<file path="config.mk">
export PLATFORM = ihp-sg13g2
export DESIGN_NAME = shift_reg4_flat
export DESIGN_NICKNAME = d
export VERILOG_FILES = /design/src/rtl/shift_reg4_if.sv /design/src/rtl/shift_reg4.sv /design/src/flat_wrapper.sv
export SDC_FILE = /design/constraint.sdc
export NUM_CORES = 1
export LEC_CHECK = 0
export BUFFER_PORTS_ARGS = -buffer_cell sg13g2_buf_2
export CORE_AREA = 20 20 83 86
export CTS_CLUSTER_DIAMETER = 60
export DETAILED_ROUTE_END_ITERATION = 8
export DIE_AREA = 0 0 103 106
export GPL_TIMING_DRIVEN = 0
export SLEW_MARGIN = 20
export SYNTH_ARGS = -nofsm -noshare
export SYNTH_HDL_FRONTEND = slang
export SYNTH_SLANG_ARGS = --single-unit
</file>
<file path="constraint.sdc">
create_clock -name CLK -period 1.9 [get_ports CLK]
set_input_delay 0.38 -clock CLK [delete_from_list [all_inputs] [get_ports CLK]]
set_output_delay 0.38 -clock CLK [all_outputs]
set_load 0.05 [all_outputs]
</file>
<file path="src/rtl/shift_reg4_if.sv">
// +----------------------------------------------------------------------------+
// | Module      : shift_reg4_if                                                |
// | Description : Control/data bundle for the 4-bit shift/rotate register.     |
// |               master drives ENB/DIR/S_IN/MODO/D and observes the outputs;  |
// |               slave (the register) consumes controls and drives Q, S_OUT,  |
// |               CNT and WRAP.                                                |
// | Revision    : 1.0 - initial release                                        |
// +----------------------------------------------------------------------------+
`default_nettype none

interface shift_reg4_if;
  logic       ENB;    // 0 freezes all state
  logic       DIR;    // 1 = toward bit 0, 0 = toward bit 3
  logic       S_IN;   // serial input for logical shift
  logic [1:0] MODO;   // 00 shift, 01 rotate, 10 load, 11 hold
  logic [3:0] D;      // parallel load data
  logic [3:0] Q;      // register contents
  logic       S_OUT;  // last bit shifted/rotated out
  logic [1:0] CNT;    // steps since last load or reset
  logic       WRAP;   // one-cycle pulse after CNT wraps 3->0

  modport master (
    output ENB, DIR, S_IN, MODO, D,
    input  Q, S_OUT, CNT, WRAP
  );

  modport slave (
    input  ENB, DIR, S_IN, MODO, D,
    output Q, S_OUT, CNT, WRAP
  );
endinterface

`default_nettype wire

</file>
<file path="src/rtl/shift_reg4.sv">
// +----------------------------------------------------------------------------+
// | Module      : shift_reg4                                                   |
// | Description : 4-bit register with logical shift, rotate, parallel load    |
// |               and hold, plus an optional modulo-4 step counter with a     |
// |               wrap pulse. All outputs are registered (latency 1).          |
// | Ports       : CLK   - rising-edge clock                                    |
// |               RST_N - asynchronous active-low reset (deassertion assumed   |
// |                       synchronous to CLK at system level)                 |
// |               bus   - shift_reg4_if.slave (ENB, DIR, S_IN, MODO, D in;    |
// |                       Q, S_OUT, CNT, WRAP out)                             |
// | Config      : SHREG_WRAP_CNT_EN - when defined, CNT/WRAP counter logic is |
// |               built; otherwise CNT=00 and WRAP=0 with no counter flops.   |
// | Revision    : 1.0 - initial release                                        |
// +----------------------------------------------------------------------------+
`default_nettype none

module shift_reg4 (
  input  wire logic    CLK,
  input  wire logic    RST_N,
  shift_reg4_if.slave  bus
);

  localparam logic [1:0] c_mode_shift  = 2'b00;
  localparam logic [1:0] c_mode_rotate = 2'b01;
  localparam logic [1:0] c_mode_load   = 2'b10;
  localparam logic [1:0] c_mode_hold   = 2'b11;

  logic [3:0] q_q, q_d;
  logic       s_out_q, s_out_d;

  // Next-state for the data path. Shift and rotate differ only in what
  // enters the vacated end: S_IN for shift, the outgoing bit for rotate.
  always_comb begin
    q_d     = q_q;
    s_out_d = s_out_q;
    if (bus.ENB) begin
      case (bus.MODO)
        c_mode_shift: begin
          if (bus.DIR) begin
            q_d     = {bus.S_IN, q_q[3:1]};
            s_out_d = q_q[0];
          end else begin
            q_d     = {q_q[2:0], bus.S_IN};
            s_out_d = q_q[3];
          end
        end
        c_mode_rotate: begin
          if (bus.DIR) begin
            q_d     = {q_q[0], q_q[3:1]};
            s_out_d = q_q[0];
          end else begin
            q_d     = {q_q[2:0], q_q[3]};
            s_out_d = q_q[3];
          end
        end
        c_mode_load: begin
          q_d = bus.D;
        end
        c_mode_hold: begin
          q_d = q_q;
        end
        default: begin
          q_d = q_q;
        end
      endcase
    end
  end

  always_ff @(posedge CLK or negedge RST_N) begin
    if (!RST_N) begin
      q_q     <= 4'b0000;
      s_out_q <= 1'b0;
    end else begin
      q_q     <= q_d;
      s_out_q <= s_out_d;
    end
  end

  assign bus.Q     = q_q;
  assign bus.S_OUT = s_out_q;

`ifdef SHREG_WRAP_CNT_EN
  logic [1:0] cnt_q, cnt_d;
  logic       wrap_q, wrap_d;

  // A load clears the count and suppresses the wrap pulse even when the
  // count is sitting at 3; only shift/rotate edges advance it.
  always_comb begin
    cnt_d  = cnt_q;
    wrap_d = 1'b0;
    if (bus.ENB) begin
      if (bus.MODO == c_mode_load) begin
        cnt_d = 2'b00;
      end else if (!bus.MODO[1]) begin
        cnt_d  = cnt_q + 2'd1;
        wrap_d = (cnt_q == 2'd3);
      end
    end
  end

  always_ff @(posedge CLK or negedge RST_N) begin
    if (!RST_N) begin
      cnt_q  <= 2'b00;
      wrap_q <= 1'b0;
    end else begin
      cnt_q  <= cnt_d;
      wrap_q <= wrap_d;
    end
  end

  assign bus.CNT  = cnt_q;
  assign bus.WRAP = wrap_q;
`else
  assign bus.CNT  = 2'b00;
  assign bus.WRAP = 1'b0;
`endif

endmodule

`default_nettype wire

</file>
<file path="src/flat_wrapper.sv">
// flat-port wrapper written by rule: the top's interface ports become plain ports
module shift_reg4_flat 
  (CLK, RST_N, bus_ENB, bus_DIR, bus_S_IN, bus_MODO, bus_D, bus_Q, bus_S_OUT, bus_CNT, bus_WRAP);
  shift_reg4_if bus_i ();
  input  wire logic CLK;
  input  wire logic RST_N;
  input wire logic [$bits(bus_i.ENB)-1:0] bus_ENB;
  input wire logic [$bits(bus_i.DIR)-1:0] bus_DIR;
  input wire logic [$bits(bus_i.S_IN)-1:0] bus_S_IN;
  input wire logic [$bits(bus_i.MODO)-1:0] bus_MODO;
  input wire logic [$bits(bus_i.D)-1:0] bus_D;
  output wire logic [$bits(bus_i.Q)-1:0] bus_Q;
  output wire logic [$bits(bus_i.S_OUT)-1:0] bus_S_OUT;
  output wire logic [$bits(bus_i.CNT)-1:0] bus_CNT;
  output wire logic [$bits(bus_i.WRAP)-1:0] bus_WRAP;
  assign bus_i.ENB = bus_ENB;
  assign bus_i.DIR = bus_DIR;
  assign bus_i.S_IN = bus_S_IN;
  assign bus_i.MODO = bus_MODO;
  assign bus_i.D = bus_D;
  assign bus_Q = bus_i.Q;
  assign bus_S_OUT = bus_i.S_OUT;
  assign bus_CNT = bus_i.CNT;
  assign bus_WRAP = bus_i.WRAP;
  shift_reg4 u_core (.CLK(CLK), .RST_N(RST_N), .bus(bus_i));
endmodule
</file>
---- Word level (Yosys, flattened, before mapping) ----
Cells that the tools add are included.
storage, ports and cells
  output and inout port bits .............. 8
  bits of input ports ..................... 11
  logic and storage cells ................. 14
  register bits after elaboration ......... 5
operators by class
  mux-type cells .......................... 4
  equal/unequal tests ..................... 3
  bitwise operators ....................... 1
  reduce and logical (&&, ||, !) cells .... 4
operators with widths
  cell                                                                   number
  4-bit case mux with 3 select lines                                     1
  4-bit two-way mux                                                      2
  2-bit equality test, second input constant                             2
  2-bit AND reduction                                                    2
  2-bit by 1-bit equality test with 1-bit output, second input constant  1
  2-bit zero test                                                        1
  2-bit OR reduction                                                     1
  1-bit two-way mux                                                      1
  1-bit inverter                                                         1

---- Logic depth before layout (Yosys ltp) ----
Gate-level depths: netlist of the first run.
  depth after elaboration ................. 3
  gate-level depth with buffers ........... 4
  gate-level depth less buffers ........... 3

---- Least setup slack after synthesis of the first run ----
Ideal clock, no wire load.
  path type ............................... in2reg
  start ................................... input port bus_DIR
  end ..................................... register u_core.q_q[1], in the netlist u_core.bus.Q[1]
  stages .................................. 4
  required time ........................... 1.776 ns
  path slack .............................. 0.979 ns
  data arrival time ....................... 0.797 ns
  library setup time ...................... 0.124 ns
  buffers on the path ..................... 1
  cells stage by stage .................... buf_16 > mux2_1 > mux2_1 > mux2_1
between the ends
  cells in the longest elaborated chain, start to end .. 2
  elaborated cells on any way between the ends .. 3
  those cells by class .................... mux: 3
ends and longest elaborated chain
  item                                         line                                text
  start: declaration                           flat_wrapper.sv:8                   input wire logic [$bits(bus_i.DIR)-1:0] bus_DIR;
  4-bit two-way mux, on equally long branches  shift_reg4.sv:39, shift_reg4.sv:48
  4-bit case mux with 3 select lines (*)       shift_reg4.sv:37                    case (bus.MODO)
  end signal: assignment                       shift_reg4.sv:74                    q_q <= q_d;
  end: declaration                             shift_reg4.sv:28                    logic [3:0] q_q, q_d;
Every way passes the cells marked *; elsewhere a longest branch is shown, timed or not.
A chain may end at the register's enable or synchronous reset.

---- Final worst setup path of the first run ----
  start ................................... register u_core.q_q[0], in the netlist u_core.bus.Q[0]
  end ..................................... output port bus_Q[0]
RTL lines
  item              line                text
  end: declaration  flat_wrapper.sv:12  output wire logic [$bits(bus_i.Q)-1:0] bus_Q;
No word-level cell between the ends.

==> results.json, run 1 <==
{
  "status": "complete, no violations",
  "ys_ff_latch": 5,
  "drt_iter0_drc": 15,
  "viasPerCell": 5.03,
  "final.setup_skew_ns": 0.000256,
  "fin_util": 0.229,
  "cts_buffers": 3,
  "ctsResizeCount": 0,
  "placed_area_um2": 833,
  "endpoint_kind": "primary output",
  "cp_top_family": "flip-flops",
  "r2r_end": "u_core.bus.Q[1]$_DFFE_PN0P_",
  "rsz0062_at_grt": "false",
  "arrival_ns": 0.55,
  "intPower_uw": 256,
  "dr_wl_metal3_um": 843,
  "drive_gt1_frac": 0.367,
  "p_leak_uw": 0.184,
  "wl_um": 1490,
  "gr-usage-all-layers": 0.0208,
  "syn_area_um2": 693,
  "avgSynthCellArea_um2": 17.3,
  "wl_metal4_um": 0,
  "cts_sinks": 5,
  "p_comb_frac": 0.342,
  "wl_metal2_um": 644,
  "fin_nets": 72,
  "grt_max_degree": 9,
  "antenna_found_initial": 0,
  "rows": 16,
  "cpPeakStageDelay_ns": 0.23,
  "worstPathCellList": "buf_2",
  "insertedDiodeCount": 0,
  "wl_per_cell_um": 24.8,
  "p_seq_frac": 0.501,
  "core_um2": 3770,
  "htreeDepth": 1,
  "syn_inst": 40,
  "peakVddDrop_mv": 0.763,
  "clockBufferDepth": 2,
  "ant_nets": 0,
  "io_buffers": 13,
  "switchingPower_uw": 108,
  "die_w_um": 103,
  "min_delay_path_depth": 1,
  "ff2ff_setup_slack_ns": 1.21,
  "cp.required_ns": 1.52,
  "hold_class": "reg2reg",
  "die_y_um": 106,
  "tritoncts": "done",
  "synth-main-ff-cell": "dfrbpq_1",
  "tns_ns": 0,
  "nWellTaps": 0,
  "grt_pass1_vias": 369,
  "routabilityCongestion": 0.560,
  "layout_common_cells": "buf_2, mux2_1, dfrbpq_1",
  "vias": 302,
  "clk_latency_ns": 0.14,
  "hold_viol_final": 0,
  "grt_pass1_wl_um": 2330,
  "reg2reg_from": "u_core.bus.Q[0]$_DFFE_PN0P_",
  "holdBufCountCts": 0,
  "hold_end": "u_core.bus.S_OUT$_DFFE_PN0P_",
  "path_max_fanout": 5,
  "die-area_um2": 10900,
  "postCtsSetupRepairBufs": 0,
  "reg2reg_depth": 3,
  "grt_overflow": 0,
  "first_pass_iters": 2,
  "worstSetupPathType": "reg2out",
  "fmax_ghz": 1.08,
  "slew_violations": 0,
  "layout_commonest_cell": "buf_2",
  "clock_power_share": 0.158,
  "tightest_slew_ns": 0.152,
  "finish.instance_area_um2": 865,
  "start_kind": "flop",
  "swShare": 0.297,
  "drv_cap": 0,
  "start_util": 0.184,
  "ios": 19,
  "fillers": 278,
  "drv_fanout": 0,
  "timing.final.crit_share": 0.489,
  "fin_crit_ns": 0.930,
  "clkTransAtPathRegs_ns": 0.03,
  "route.detailed.drc": 0,
  "crit_slowest_cell": "dfrbpq_1",
  "path_buf_inv": 1,
  "ys_types": 16,
  "dp_hpwl_um": 1280,
  "slew-limit-headroom": 0.939,
  "finalSetupViolCount": 0,
  "area_delta_synth_final_pct": 24.9,
  "powerDensity_nw_per_um2": 420,
  "clock-root-buffer": "buf_2",
  "ys_warn_count": 1,
  "yosysSeqAreaShare": 0.353,
  "min_from": "u_core.bus.S_OUT$_DFFE_PN0P_"
}
## layout make-up
type,instances,area (um2),share of cell area
multi-input cells,26,348,0.403
flip-flops and latches,5,245,0.283
repair buffers,14,125,0.145
plain buffers,5,76.2,0.0881
clock buffers,3,27.2,0.0314
tie cells,3,21.8,0.0252
inverters,3,16.3,0.0189
clock inverters,1,5.44,0.00629
## cells in the mapped netlist, types with 2 or more instances
cell type / count / area, um2
a22oi_1: 4 / 43.4
and2_1: 2 / 18.1
buf_1: 3 / 21.8
dfrbpq_1: 5 / 245
inv_1: 3 / 16.3
mux2_1: 7 / 127
mux2_2: 4 / 79.8
nor2_1: 2 / 14.5
o21ai_1: 3 / 27.2
## power groups by stage
stage | Sequential [uW] | Combinational (uW) | Clock, uW
6_report | 182 | 124 | 57.3
5_1_grt | 186 | 133 | 66.6
4_1_cts | 183 | 125 | 59.0
3_5_place_dp | 184 | 125 | 0
3_3_place_gp | 184 | 122 | 0
2_1_floorplan | 216 | 57.5 | 0
## sequential cells by signal, summed over array words and instances (netlist names)
signal            flops
u_core.bus.Q          4
u_core.bus.S_OUT      1
## per-layer routing
layer / track usage / vias to the layer above / part of all wire
Metal1: - / 177 / -
Metal2: 0.0409 / 125 / 0.43
Metal3: 0.0418 / 0 / 0.57
Metal4: 0 / 0 / 0
Metal5: 0 / - / 0
## worst max path at each step
stage,startpoint,end,slack [ns],cells past startpoint
floorplan,bus_DIR,u_core.bus.Q[1]$_DFFE_PN0P_,0.98,4
global placement,bus_MODO[1],u_core.bus.Q[1]$_DFFE_PN0P_,0.96,3
detailed placement,bus_MODO[1],u_core.bus.Q[1]$_DFFE_PN0P_,0.86,4
CTS,u_core.bus.Q[0]$_DFFE_PN0P_,bus_Q[0],0.96,1
global route,u_core.bus.Q[1]$_DFFE_PN0P_,bus_Q[1],0.93,1
finish,u_core.bus.Q[0]$_DFFE_PN0P_,bus_Q[0],0.97,1
## through the flow
| step | setup WS (ns) | hold WS, ns | power [uW] | std cells |
|---|---|---|---|---|
| floorplan | 0.979 | 0.445 | 273 | 42 |
| global placement | 0.964 | 0.315 | 307 | 55 |
| detailed placement | 0.857 | 0.309 | 309 | 56 |
| CTS | 0.963 | 0.320 | 367 | 60 |
| global route | 0.927 | 0.346 | 385 | 60 |
| finish | 0.970 | 0.316 | 364 | 60 |
## kinds of logic after synthesis
logic type,share of synthesized area
AND/OR/NAND/NOR,0.0707
buffers and inverters,0.134
multiplexers,0.298
other,0.0105
flip-flops,0.353
AO/OA/AOI/OAI,0.133
No activity file was read; power rests on OpenSTA's default activity.
==> inputs of run 2 (changes only) <==
- ABC_AREA: default -> 1
- clock period: 1.9 -> 0.9 ns (I/O delays scaled with it)
==> run 2 against run 1 <==
Die area did not move. Sequential share of layout area rose by 0.24 points. Setup slack got worse by 0.79 ns. Critical path type unchanged.
==> results.json, run 2 <==
{
  "clk_latency_ns": 0.14,
  "grt_pass1_wl_um": 2690,
  "slew-limit-headroom": 0.953,
  "cp_top_family": "flip-flops",
  "htreeDepth": 1,
  "area_delta_synth_final_pct": 27.2,
  "io_buffers": 15,
  "layout_common_cells": "nand2_1, buf_2, nor2_1, a21oi_1, dfrbpq_1",
  "hold_slack_ns": 0.247,
  "synth-main-ff-cell": "dfrbpq_1",
  "worstSetupPathType": "reg2out",
  "antenna_found_initial": 0,
  "reg2reg_from": "u_core.bus.Q[1]$_DFFE_PN0P_",
  "routabilityCongestion": 0.507,
  "peakVddDrop_mv": 1.97,
  "rows": 16,
  "clockBufferDepth": 2,
  "slew_violations": 0,
  "tritoncts": "done",
  "cpPeakStageDelay_ns": 0.23,
  "ys_ff_latch": 5,
  "nWellTaps": 0,
  "ios": 19,
  "drv_fanout": 0,
  "r2r_end": "u_core.bus.Q[0]$_DFFE_PN0P_",
  "vias": 376,
  "powerDensity_nw_per_um2": 786,
  "grt_pass1_vias": 458,
  "reg2reg_depth": 6,
  "worstPathCellList": "buf_2",
  "cts_sinks": 5,
  "grt_overflow": 0,
  "core_um2": 3770,
  "ys_top_cells_by_area": "dfrbpq_1, nand2_1, nor2_1, a21oi_1, nand2_2",
  "placed_area_um2": 826,
  "hold_class": "in2async",
  "syn_inst": 60,
  "crit_slowest_cell": "dfrbpq_1",
  "p_leak_uw": 0.183,
  "ant_nets": 0,
  "viasPerCell": 4.64,
  "finish.instance_area_um2": 858,
  "holdBufCountCts": 0,
  "postCtsSetupRepairBufs": 0,
  "die_y_um": 106,
  "wl_per_cell_um": 19.2,
  "fin_nets": 93,
  "yosysSeqAreaShare": 0.363,
  "clkTransAtPathRegs_ns": 0.04,
  "finalSetupViolCount": 0,
  "timing.final.crit_share": 0.802,
  "drt_iter0_drc": 35,
  "design_power_total_uw": 675,
  "fin_crit_ns": 0.722,
  "synth_top_area_share": 0.363,
  "drv_cap": 0,
  "gr-usage-all-layers": 0.0235,
  "syn_area_um2": 675,
  "path_max_fanout": 4,
  "rsz0062_at_grt": "false",
  "arrival_ns": 0.54,
  "cp.required_ns": 0.72,
  "ys_warn_count": 1,
  "avgSynthCellArea_um2": 11.2,
  "synth_top_area_cell": "dfrbpq_1",
  "grt_max_degree": 9,
  "wl_um": 1560,
  "path_buf_inv": 1,
  "final.setup_skew_ns": 0.00181,
  "ff2ff_setup_slack_ns": 0.26,
  "synth_commonest_cells": "nand2_1, nor2_1, a21oi_1, dfrbpq_1",
  "ctsResizeCount": 0,
  "largest_register_ffs": 4,
  "ys_types": 14,
  "tns_ns": 0,
  "status": "complete, no violations",
  "drive_gt1_frac": 0.309,
  "route.detailed.drc": 0,
  "dp_hpwl_um": 1330,
  "fin_util": 0.227,
  "start_util": 0.179,
  "cts_buffers": 3,
  "layout_commonest_cell": "nand2_1",
  "die_w_um": 103,
  "endpoint_kind": "primary output",
  "start_kind": "flop",
  "tightest_slew_ns": 0.117,
  "clock-root-buffer": "buf_2",
  "yosysMostFrequentCell": "nand2_1",
  "fmax_ghz": 1.39,
  "insertedDiodeCount": 0,
  "die-area_um2": 10900,
  "first_pass_iters": 2,
  "hold_viol_final": 0
}
## run 2: cell count changes after synthesis, sizes merged, moves of 3 or more
cell	previous run	this run
a21oi	1	5
a22oi	4	0
inv	3	6
mux2	11	0
nand2	1	23
nor2	2	10
## run 2: metrics by stage
| stage | setup slack [ns] | std cells |
|---|---|---|
| finish | 0.178 | 81 |
| global route | 0.138 | 81 |
| CTS | 0.169 | 81 |
| detailed placement | 0.152 | 77 |
| global placement | 0.155 | 77 |
| floorplan | 0.159 | 62 |
## run 2: worst max-delay path by stage
stage / startpoint / endpoint / slack, ns / depth (start not counted)
2_1_floorplan: u_core.bus.Q[1]$_DFFE_PN0P_ / u_core.bus.Q[0]$_DFFE_PN0P_ / 0.16 / 6
3_3_place_gp: bus_MODO[1] / u_core.bus.Q[0]$_DFFE_PN0P_ / 0.15 / 7
3_5_place_dp: bus_MODO[1] / u_core.bus.Q[0]$_DFFE_PN0P_ / 0.15 / 7
4_1_cts: u_core.bus.Q[2]$_DFFE_PN0P_ / bus_Q[2] / 0.17 / 1
5_1_grt: u_core.bus.Q[2]$_DFFE_PN0P_ / bus_Q[2] / 0.14 / 1
6_report: u_core.bus.Q[2]$_DFFE_PN0P_ / bus_Q[2] / 0.18 / 1
## run 2: cells by family (layout without fill, tap and decap cells)
logic type	count (synthesis)	count (layout)	synth area share
flip-flops	5	5	0.363
AND/OR/NAND/NOR	37	37	0.430
buffers and inverters	9	28	0.0887
AO/OA/AOI/OAI	8	8	0.108
other	1	3	0.0108
## run 2: worst reg2reg max path: stages (launching register included)
cell,delay (ns)
dfrbpq_1,0.22
nand2_1,0.09
nand2_1,0.05
nand2_1,0.05
nand2_1,0.04
nor2_1,0.04
nor2_1,0.05
## run 2: routing by layer
metal,routed length [um],global-route usage,vias up
Metal5,0,0,-
Metal3,779,0.0375,0
Metal4,0,0,0
Metal2,775,0.0598,152
Metal1,-,-,224
## run 2: final cells by class
| type | count | area, um2 |
|---|---|---|
| multi-input cells | 45 | 363 |
| repair buffers | 15 | 136 |
| clock inverters | 1 | 5.44 |
| clock buffers | 3 | 27.2 |
| plain buffers | 3 | 21.8 |
| inverters | 6 | 38.1 |
| flip-flops and latches | 5 | 245 |
| fillers | 287 | 2920 |
| tie cells | 3 | 21.8 |
## run 2: power by group
| group | internal, uW | switching [uW] |
|---|---|---|
| clock network | 68.7 | 56.6 |
| logic | 63.2 | 130 |
| registers | 336 | 19.8 |
| total | 468 | 207 |
